<file path="src/rtl/uart_rx_seq.sv">
// Oversampled UART receiver with a one-word output holding register, frame/parity/overrun flags.
// Optional even-parity bit enabled by defining UART_RX_PARITY_EN (default: 8N1-style, no parity).
module uart_rx_seq #(
  parameter int OVERSAMPLE = 16,
  parameter int WIDTH      = 8
) (
  input  logic             clock,
  input  logic             reset,
  input  logic             tick,
  input  logic             rxd,
  input  logic             ready,
  output logic [WIDTH-1:0] data,
  output logic             valid,
  output logic             frame_error,
  output logic             parity_error,
  output logic             overrun,
  output logic             busy
);

  localparam int PH_W  = $clog2(OVERSAMPLE);
  localparam int IDX_W = $clog2(WIDTH + 1);

  // The IDLE detection tick is phase 0 of the start bit, so the counter reaches
  // OVERSAMPLE/2-1 on the tick where its registered value is OVERSAMPLE/2-2.
  localparam logic [PH_W-1:0]  PH_MID   = PH_W'(OVERSAMPLE / 2 - 2);
  localparam logic [PH_W-1:0]  PH_LAST  = PH_W'(OVERSAMPLE - 1);
  localparam logic [IDX_W-1:0] IDX_LAST = IDX_W'(WIDTH - 1);

`ifdef UART_RX_PARITY_EN
  typedef enum logic [2:0] {IDLE, START, DATA, PARITY, STOP, BREAK} state_t;
`else
  typedef enum logic [2:0] {IDLE, START, DATA, STOP, BREAK} state_t;
`endif

  state_t             state_q, state_d;
  logic [PH_W-1:0]    phase_q, phase_d;
  logic [IDX_W-1:0]   bit_idx_q, bit_idx_d;
  logic [WIDTH-1:0]   shift_q, shift_d;
  logic [WIDTH-1:0]   data_q, data_d;
  logic               valid_q, valid_d;
  logic               ferr_q, ferr_d;
  logic               ovr_q, ovr_d;
  logic               load;
`ifdef UART_RX_PARITY_EN
  logic               par_q, par_d;
  logic               perr_q, perr_d;
`endif

  always_comb begin
    state_d   = state_q;
    phase_d   = phase_q;
    bit_idx_d = bit_idx_q;
    shift_d   = shift_q;
    load      = 1'b0;
`ifdef UART_RX_PARITY_EN
    par_d     = par_q;
`endif
    if (tick) begin
      unique case (state_q)
        IDLE: begin
          if (!rxd) begin
            state_d = START;
            phase_d = '0;
          end
        end
        START: begin
          if (phase_q == PH_MID) begin
            phase_d = '0;
            if (rxd) begin
              state_d = IDLE;
            end else begin
              state_d   = DATA;
              bit_idx_d = '0;
            end
          end else begin
            phase_d = phase_q + 1'b1;
          end
        end
        DATA: begin
          if (phase_q == PH_LAST) begin
            phase_d   = '0;
            shift_d   = WIDTH'({rxd, shift_q} >> 1);
            bit_idx_d = bit_idx_q + 1'b1;
            if (bit_idx_q == IDX_LAST) begin
`ifdef UART_RX_PARITY_EN
              state_d = PARITY;
`else
              state_d = STOP;
`endif
            end
          end else begin
            phase_d = phase_q + 1'b1;
          end
        end
`ifdef UART_RX_PARITY_EN
        PARITY: begin
          if (phase_q == PH_LAST) begin
            phase_d = '0;
            par_d   = rxd;
            state_d = STOP;
          end else begin
            phase_d = phase_q + 1'b1;
          end
        end
`endif
        STOP: begin
          if (phase_q == PH_LAST) begin
            phase_d = '0;
            load    = 1'b1;
            state_d = rxd ? IDLE : BREAK;
          end else begin
            phase_d = phase_q + 1'b1;
          end
        end
        BREAK: begin
          if (rxd) state_d = IDLE;
        end
        default: state_d = IDLE;
      endcase
    end
  end

  // Holding register: a load is dropped (and overrun raised) only when the
  // previous word is still pending and is not being taken on this edge.
  always_comb begin
    data_d  = data_q;
    valid_d = valid_q;
    ferr_d  = ferr_q;
    ovr_d   = ovr_q;
`ifdef UART_RX_PARITY_EN
    perr_d  = perr_q;
`endif
    if (load) begin
      if (valid_q && !ready) begin
        ovr_d = 1'b1;
      end else begin
        data_d  = shift_q;
        valid_d = 1'b1;
        ferr_d  = ~rxd;
`ifdef UART_RX_PARITY_EN
        perr_d  = ^{shift_q, par_q};
`endif
      end
    end else if (valid_q && ready) begin
      valid_d = 1'b0;
    end
  end

  always_ff @(posedge clock) begin
    if (reset) begin
      state_q   <= IDLE;
      phase_q   <= '0;
      bit_idx_q <= '0;
      shift_q   <= '0;
      data_q    <= '0;
      valid_q   <= 1'b0;
      ferr_q    <= 1'b0;
      ovr_q     <= 1'b0;
`ifdef UART_RX_PARITY_EN
      par_q     <= 1'b0;
      perr_q    <= 1'b0;
`endif
    end else begin
      state_q   <= state_d;
      phase_q   <= phase_d;
      bit_idx_q <= bit_idx_d;
      shift_q   <= shift_d;
      data_q    <= data_d;
      valid_q   <= valid_d;
      ferr_q    <= ferr_d;
      ovr_q     <= ovr_d;
`ifdef UART_RX_PARITY_EN
      par_q     <= par_d;
      perr_q    <= perr_d;
`endif
    end
  end

  assign data        = data_q;
  assign valid       = valid_q;
  assign frame_error = ferr_q;
  assign overrun     = ovr_q;
  assign busy        = (state_q != IDLE);
`ifdef UART_RX_PARITY_EN
  assign parity_error = perr_q;
`else
  assign parity_error = 1'b0;
`endif

endmodule

</file>
<file path="config.mk">
export PLATFORM = asap7
export DESIGN_NAME = uart_rx_seq
export DESIGN_NICKNAME = d
export VERILOG_FILES = /design/src/rtl/uart_rx_seq.sv
export SDC_FILE = /design/constraint.sdc
export NUM_CORES = 1
export LEC_CHECK = 0
export ABC_AREA = 1
export BUFFER_PORTS_ARGS = -buffer_cell BUFx2_ASAP7_75t_R
export CORE_MARGIN = 1.5
export CORE_UTILIZATION = 35
export CORNER = TC
export CTS_CLUSTER_SIZE = 28
export DETAILED_ROUTE_END_ITERATION = 16
export GPL_TIMING_DRIVEN = 0
export PLACE_DENSITY_LB_ADDON = 0.1
export SYNTH_ARGS = -nofsm -noshare
export SYNTH_HDL_FRONTEND = slang
export SYNTH_SLANG_ARGS = --single-unit
</file>
<file path="constraint.sdc">
# times in ps, capacitances in fF
create_clock -name clock -period 300 [get_ports clock]
set_input_delay 15 -clock clock [delete_from_list [all_inputs] [get_ports clock]]
set_output_delay 15 -clock clock [all_outputs]
set_load 1 [all_outputs]
</file>
==> results of run 1 <==
-- cells by family (layout without fill, tap and decap cells) --
kind of cell	Yosys count	after routing	synth area share, %
and+or+nand+nor	74	74	31.41
buffers and inverters	45	71	9.670
xor gates and xnor gates	2	2	1.230
other	1	1	0.1677
AOI/OAI and AO/OA	57	57	23.98
DFF	30	30	33.54
-- cells in the final DEF (no fill, tap or decap), types with 9 or more instances in the layout --
cell / Yosys / final
DFFHQNx1: 30 / 30
AOI21x1: 22 / 22
OA21x2: 11 / 11
BUFx2: 5 / 29
NOR2x1: 12 / 12
NAND3x1: 9 / 9
NAND2x1: 16 / 16
INVx1: 33 / 33
AND2x2: 15 / 15
OAI21x1: 16 / 16
NOR2x2: 10 / 10
-- cell usage after synthesis, types with 2 or more instances --
| cell type | count | area [sq um] |
|---|---|---|
| AND2x2 | 15 | 1.312 |
| AND2x4 | 2 | 0.2916 |
| AND3x1 | 2 | 0.1750 |
| AO21x1 | 8 | 0.6998 |
| AOI21x1 | 22 | 2.566 |
| BUFx2 | 5 | 0.3645 |
| DFFHQNx1 | 30 | 8.748 |
| INVx1 | 33 | 1.443 |
| INVx2 | 4 | 0.2333 |
| NAND2x1 | 16 | 1.400 |
| NAND2x2 | 5 | 0.7290 |
| NAND3x1 | 9 | 1.443 |
| NOR2x1 | 12 | 1.050 |
| NOR2x2 | 10 | 1.458 |
| OA21x2 | 11 | 1.123 |
| OAI21x1 | 16 | 1.866 |
| OR3x1 | 2 | 0.1750 |
-- cell type report --
class / count / area, sq um
Buffer: 7 / 0.7727
Timing Repair Buffer: 18 / 1.312
Tap cell: 62 / 1.808
Fill cell: 390 / 41.90
Inverter: 38 / 1.750
Multi-Input combinational cell: 133 / 14.77
Sequential cell: 30 / 8.748
Clock buffer: 8 / 0.7582
Tie cell: 1 / 0.04374
-- sequential cells by signal, indices dropped and copies added, names as in the netlist --
| signal | flops |
|---|---|
| frame_error | 1 |
| phase_q | 4 |
| shift_q | 8 |
| data | 8 |
| state_q | 3 |
| overrun | 1 |
| bit_idx_q | 4 |
| valid | 1 |
-- routing by layer --
layer	vias up	routed length [um]
M1	700	-
M2	811	191
M3	32	171
M4	16	22
M5	0	14
M6	0	0
M7	-	0
-- worst max-delay path by stage --
stage               startpoint          end  slack, ps  cells after the start
detailed placement  phase_q[1]  frame_error         21                      9
global route        phase_q[1]      data[4]          5                      9
global placement    phase_q[1]  frame_error         21                      9
finish              phase_q[1]      data[4]         21                      9
floorplan           phase_q[1]      data[3]         45                      9
CTS                 phase_q[1]      data[4]         21                      9
-- stage by stage --
stage / std cells / util, % / power (W) / area (sq um) / hold WS, ps
after global routing: 297 / 41.69 / 0.0002438 / 29.96 / 4.006
after detailed placement: 286 / 40.33 / 0.0001595 / 28.99 / 52.95
after floorplan: 209 / - / 0.0001550 / 26.08 / 25.84
final: 297 / 41.69 / 0.0002359 / 29.96 / 4.094
after CTS: 297 / 41.69 / 0.0002387 / 29.96 / 3.441
after global placement: 286 / 40.33 / 0.0001599 / 28.99 / 52.66
-- critical path: stages, from the launching register on --
cell	delay (ps)
DFFHQNx1	81
NOR2x2	27
NAND2x2	25
NOR2x2	20
NAND2x2	20
INVx3	13
NAND2x2	22
BUFx12f	26
OAI21x1	15
NOR2x2	12
-- timing repair --
item	CTS	global route
hold endpoints to repair	3	0
setup buffers	0	0
hold buffers	3	0
-- power groups by stage --
stage | clock network, W | logic, W | registers (W)
floorplan | 0 | 0.0000281 | 0.000127
global placement | 0 | 0.0000326 | 0.000127
detailed placement | 0 | 0.0000323 | 0.000127
CTS | 0.0000837 | 0.0000330 | 0.000122
global route | 0.0000870 | 0.0000347 | 0.000122
finish | 0.0000811 | 0.0000328 | 0.000122
==> flow_summary.ini, run 1 <==
[min_path]
min_path_cells = 3
min-delay-path-class = in2reg
holdPathEnd = shift_q[7]
hold_start = reset

[sta]
setup_viol = 0
min_period_ps = 278.9
finalCritPeriodShare_pct = 92.95
final.setup.tns_ps = 0
finalHoldViolCount = 0
max_freq_ghz = 3.586
tightest_slew_ps = 84.07
setup_slack_ps = 21.14
max_slew_margin_pct = 73.73
rsz0062_at_grt = no
finalClockSkew_ps = 4.446
drv_slew = 0

[critical_path]
reg2reg_slack_ps = 21
critPathLaunchType = flip-flop
cp_max_fo = 10
r2r_start = phase_q[1]
r2r_cells = 9
cp_data_arrival_time_ps = 317
critPathRequiredTime_ps = 338
r2r-end = data[4]
cp-end-kind = flip-flop
critPathKind = reg2reg

[logic_synthesis]
syn_inst = 209
ys_ff_latch = 30
async_reset_ff_share_pct = 0
syn_nets = 214
synth_area_sq_um = 26.08
synth_seq_area_share_pct = 33.54
dominantRegCellSynth = DFFHQNx1
ys_types = 24
synth.avg_cell_area_sq_um = 0.1248
yosys_warnings = 1

[global_route]
globalRoutem2Util_pct = 9.533
grt_pass1_wl_um = 716
grt_usage_pct = 4.079
grt_pass1_vias = 1564
grt_start_max_net_pins = 11
overflow = 0
use_m4_pct = 1.910
use_m3_pct = 7.143
top_usage_layer = M2

[power_and_ir_drop]
power.leakage_nw = 27.95
power.density_nw_per_um2 = 7874
clkPwrFrac_pct = 34.4
switchingPower_w = 0.00006566
peakVddDrop_v = 0.001960
internal-power_w = 0.0001702
p_seq_share_pct = 51.7
p_comb_share_pct = 13.9
p_sw_share_pct = 27.83

[floorplan]
start_util_pct = 36.30
rows = 31
die_h_um = 11.63
fp.dieW_um = 11.63
die_area_sq_um = 135.3
core_area_sq_um = 71.86
num_io_pins = 18

[layout]
n_antenna_cell = 0
area_growth_pct = 14.87
nNetsFinal = 239
drive_above_1_share_pct = 35.32

[clocking]
htree_levels = 2
clock_sinks = 30
clkTransAtPathRegs_ps = 30
root_buffer = BUFx2
cts_tree = built
numCtsBuffers = 5
clockBufferDepth = 2
cts_resized = 0
clk_latency_ps = 51

[routing]
routedWlPerCell_um = 1.347
drcViolationCount = 0
routed-via-count = 1559
dr.pass1.iters = 2
detail-route-antenna-nets = 0
wl_um = 400
first_iter_violations = 51
routed_via_density = 5.249

[placed_design]
post-place-ws_ps = 21.05
hpwl_um = 314
port_buffers = 15
gp_congestion = 0.5025

[flow_run]
maxCapViolations = 0

[run_status]
status = complete, no violations
Power figures use the tool's default switching activity.
==> run 2: changes to the inputs <==
clock period = 280 ps   (was 300 ps; I/O delays follow)
==> run 2 against run 1 <==
Clock power increased by 7.3%. Largest cell class unchanged. Largest power group unchanged. Die area stayed put. First-iteration DRC count is 37% lower. Critical path depth did not move. Hold slack got worse by 1.0 ps. Cell area is 1.9% higher. Sequential share of layout area down 0.40 points.
==> flow_summary.ini, run 2 (synthesis results as in run 1) <==
[sta]
setup_viol = 0
max_freq_ghz = 3.792
drv_slew = 0
rsz0062_at_grt = no
finalCritPeriodShare_pct = 94.18
tightest_slew_ps = 84.00
finalHoldViolCount = 0
finalClockSkew_ps = 4.367
max_slew_margin_pct = 73.75
final.setup.tns_ps = 0
min_period_ps = 263.7

[routing]
wl_um = 403
drcViolationCount = 0
routed-via-count = 1585
dr.pass1.iters = 2
routedWlPerCell_um = 1.330
routed_via_density = 5.231
detail-route-antenna-nets = 0
first_iter_violations = 32

[run_status]
status = complete, no violations

[clocking]
clk_latency_ps = 51
numCtsBuffers = 5
clkTransAtPathRegs_ps = 30
clockBufferDepth = 2
htree_levels = 2
cts_tree = built
clock_sinks = 30
root_buffer = BUFx2

[critical_path]
cpMostUsedCell = NAND2x2
critPathKind = reg2reg
r2r_cells = 9
reg2reg_slack_ps = 16
cpMaxStageDelayCell = DFFHQNx2
r2r_start = state_q[0]
cp_max_fo = 10
slowest_delay_ps = 76
cp-end-kind = flip-flop
critPathLaunchType = flip-flop
path_cells = INVx2 > NAND3x1 > INVx1 > NAND2x2 > INVx3 > NAND2x2 > BUFx12f > OAI21x1 > NOR2x2
cp_data_arrival_time_ps = 302
critPathRequiredTime_ps = 318
critPathLaunch = state_q[0]
r2r-end = data[4]
crit_path_end = data[4]

[layout]
area_growth_pct = 17.05
final.fill_count = 382
layout_common_cells = INVx1, BUFx2, DFFHQNx1
layout_commonest_cell = INVx1
drive_above_1_share_pct = 38.17
n_antenna_cell = 0
nNetsFinal = 245

[global_route]
grt_pass1_vias = 1564
grt_usage_pct = 4.079
grt_start_max_net_pins = 11
overflow = 0
grt_pass1_wl_um = 716

[flow_run]
maxCapViolations = 0

[floorplan]
num_io_pins = 18
die_h_um = 11.63
die_area_sq_um = 135.3
rows = 31
core_area_sq_um = 71.86
fp.dieW_um = 11.63
start_util_pct = 36.30

[placed_design]
hpwl_um = 314
gp_congestion = 0.5025
port_buffers = 15

[min_path]
min-delay-path-class = in2reg
min_path_cells = 3

[power_and_ir_drop]
power.density_nw_per_um2 = 8355
power.leakage_nw = 29.16
peakVddDrop_v = 0.002102
finalPower_w = 0.0002551
==> run 2: changes by cell type in the layout (fill, tap and decap cells not counted), sizes merged <==
cell and delta:
BUF +6
==> run 2: worst min-delay path by stage <==
stage                     start          to  slack, ps
after floorplan             rxd  shift_q[7]         25
after global placement      rxd  shift_q[7]         52
after detailed placement    rxd  shift_q[7]         52
after CTS                 reset  shift_q[5]          2
after global routing      reset  shift_q[7]          3
final                     reset  shift_q[7]          3
==> run 2: critical path: cells and delay by family (launching register included) <==
family | cells | cell delay (ps)
AOI/OAI and AO/OA | 1 | 15
buffers and inverters | 4 | 75
DFF | 1 | 76
and+or+nand+nor | 4 | 81
==> run 2: cell type report <==
class,instances,area (sq um),area share (%)
multi-input cells,133,14.77,48.38
flip-flops and latches,30,8.792,28.80
clock buffers,8,0.7582,2.483
inverters,38,1.750,5.731
plain buffers,7,0.7727,2.531
tie cells,1,0.04374,0.1433
well taps,62,1.808,5.922
repair buffers,24,1.837,6.017
==> run 2: report_power, final <==
group,switching [W],total (W),internal (W)
combinational,0.0000243,0.0000375,0.0000132
clock,0.0000441,0.0000870,0.0000429
sequential,0.00000246,0.000131,0.000128
==> run 2: repair_timing <==
| item | 4_1_cts | 5_1_grt |
|---|---|---|
| setup buffers | 0 | 6 |
| endpoints found under the setup margin | 0 | 12 |
| gates resized for setup | 0 | 3 |
| endpoints found under the hold margin | 3 | 0 |
| hold buffers | 3 | 0 |
==> run 2: layer usage <==
| layer | track usage (%) | vias to the layer above | wire [um] |
|---|---|---|---|
| M1 | - | 712 | - |
| M2 | 9.533 | 821 | 192 |
| M3 | 7.143 | 36 | 173 |
| M4 | 1.910 | 16 | 23 |
| M5 | 1.455 | 0 | 14 |
| M6 | 0 | 0 | 0 |
| M7 | 0 | - | 0 |
==> run 2: through the flow <==
stage	hold slack [ps]	instance area (sq um)	utilization (%)	worst slack (ps)	instances
floorplan	24.84	26.08	-	24.56	209
global placement	51.66	28.99	40.33	0.6119	286
detailed placement	51.95	28.99	40.33	1.045	286
CTS	2.441	29.96	41.69	1.249	297
global route	2.969	30.53	42.48	2.468	303
finish	3.054	30.53	42.48	16.28	303
==> run 3: changes to the inputs <==
ABC_AREA = not set   (was 1)
RECOVER_POWER = 25   (was not set)
==> run 3 against run 2 <==
Sequential share of layout area is 5.1 points higher. Setup slack got worse by 14 ps. Die area down 12%. Hold slack improved by 4.5 ps. Via count rose by 0.44%. Global-route usage up 0.10 points. Critical path type unchanged. Largest cell class unchanged. Highest routed layer unchanged.
==> flow_summary.ini, run 3 <==
[clocking]
clk_latency_ps = 49
clockBufferDepth = 2
htree_levels = 2
root_buffer = BUFx2
clock_sinks = 30
numCtsBuffers = 5
clkTransAtPathRegs_ps = 27
cts_tree = built

[power_and_ir_drop]
p_seq_share_pct = 47.9
p_comb_share_pct = 30.1
finalPower_w = 0.0002977
power.leakage_nw = 25.04
peakVddDrop_v = 0.002024
clkPwrFrac_pct = 22.0
switchingPower_w = 0.00009630
internal-power_w = 0.0002014
power.density_nw_per_um2 = 11540
p_sw_share_pct = 32.35

[min_path]
holdPathEnd = bit_idx_q[0]
min-delay-path-class = in2reg
min_path_cells = 3
hold_start = reset

[floorplan]
fp.dieW_um = 10.89
rows = 28
num_io_pins = 18
start_util_pct = 36.82
core_area_sq_um = 59.19
die_h_um = 10.89
die_area_sq_um = 118.6

[critical_path]
reg2reg_slack_ps = 2
r2r_start = phase_q[1]
cp_max_fo = 10
r2r-end = frame_error
cp-end-kind = flip-flop
critPathRequiredTime_ps = 326
critPathKind = reg2reg
cp_data_arrival_time_ps = 324
critPathLaunch = phase_q[1]
r2r_cells = 8
critPathLaunchType = flip-flop

[layout]
nNetsFinal = 212
drive_above_1_share_pct = 35.92
n_antenna_cell = 0
final_cells = 262
area_growth_pct = 18.40
layout_common_cells = INVx1, BUFx2, DFFHQNx1

[routing]
drcViolationCount = 0
routed-via-count = 1592
dr.pass1.iters = 2
detail-route-antenna-nets = 0
first_iter_violations = 43
wl_um = 405
routed_via_density = 6.076
routedWlPerCell_um = 1.546

[global_route]
overflow = 0
grt_usage_pct = 4.183
grt_pass1_wl_um = 660
grt_pass1_vias = 1425
grt_start_max_net_pins = 11

[sta]
tightest_slew_ps = 60.55
final.setup.tns_ps = 0
finalClockSkew_ps = 3.807
finalHoldViolCount = 0
setup_viol = 0
fin_hold_ws_ps = 7.532
drv_slew = 0
rsz0062_at_grt = yes
max_slew_margin_pct = 81.08
max_freq_ghz = 3.601
finalCritPeriodShare_pct = 99.17
min_period_ps = 277.7

[logic_synthesis]
syn_inst = 176
ys_types = 27
async_reset_ff_share_pct = 0
synthTopCellsByArea = DFFHQNx1, OA211x2, NAND2x1, INVx1, OR4x1
synthTopCellsByCount = INVx1, DFFHQNx1, OA211x2, NAND2x1, OR3x1
synth_area_sq_um = 21.80
synth.top_cell.area_share_pct = 40.13
synth.avg_cell_area_sq_um = 0.1238
syn_nets = 181
yosysMostFrequentCell = INVx1
yosys_warnings = 1
ys_ff_latch = 30
synth_seq_area_share_pct = 40.13
dominantRegCellSynth = DFFHQNx1
synth_top_area_cell = DFFHQNx1

[placed_design]
gp_congestion = 0.5271
hpwl_um = 294.9
port_buffers = 15
dp.cells = 247

[flow_run]
maxCapViolations = 0

[run_status]
status = complete, no violations
-- run 3: final cells by class --
type,instances,area (sq um)
tie cells,1,0.04374
inverters,32,1.414
flip-flops and latches,30,8.748
repair buffers,24,1.837
clock buffers,6,0.4811
multi-input cells,100,10.34
well taps,56,1.633
plain buffers,13,1.312
fillers,322,33.39
-- run 3: power groups by stage --
stage               Clock [W]  Combinational, W  Sequential [W]
CTS                 0.0000666         0.0000898        0.000143
global route        0.0000700         0.0000950        0.000143
finish              0.0000655         0.0000897        0.000143
detailed placement          0         0.0000857        0.000150
floorplan                   0         0.0000738        0.000148
global placement            0         0.0000854        0.000150
-- run 3: timing repair --
item / in CTS / in global routing
hold buffers: 3 / 0
setup endpoints to repair: 12 / 4
hold endpoints to repair: 5 / 0
setup buffers: 3 / 3
pin swaps: 0 / 1
resized for setup: 0 / 0
-- run 3: worst max-delay path: stages (launching register included) --
cell      delay (ps)
DFFHQNx1          59
OR4x1             45
BUFx6f            24
OR5x1             42
BUFx6f            25
NOR2x2            13
BUFx6f            22
NAND2x1            9
OA211x2           34
-- run 3: worst max path at each step --
stage | endpoint | slack (ps) | cells after the start
global placement | shift_q[5] | -7 | 7
detailed placement | shift_q[5] | -9 | 7
finish | frame_error | 2 | 8
CTS | frame_error | 2 | 8
global route | frame_error | -6 | 8
floorplan | bit_idx_q[2] | 2 | 7
-- run 3: kinds of logic (layout without fill, tap and decap cells) --
group / Yosys count / count (layout) / share of synthesized area [%]
xor+xnor: 1 / 1 / 0.7358
flops: 30 / 30 / 40.13
compound gates: 44 / 44 / 22.54
buf+inv: 45 / 75 / 12.24
simple gates: 55 / 55 / 24.15
other cells: 1 / 1 / 0.2007
-- run 3: per-stage QoR --
stage          worst slack [ps]  utilization [%]  area, sq um
2_1_floorplan             2.337                -        21.86
3_3_place_gp             -7.213            41.53        24.58
3_5_place_dp             -8.683            41.53        24.58
4_1_cts                   1.607            43.15        25.54
5_1_grt                  -5.508            43.60        25.81
6_report                  2.333            43.60        25.81
-- run 3: routing by layer --
layer	vias up	GRT usage, %	routed length (um)
M7	-	0	0
M6	0	0	0
M5	0	1.167	7
M4	14	1.662	28
M3	62	7.185	183
M2	859	10.42	186
M1	657	-	-
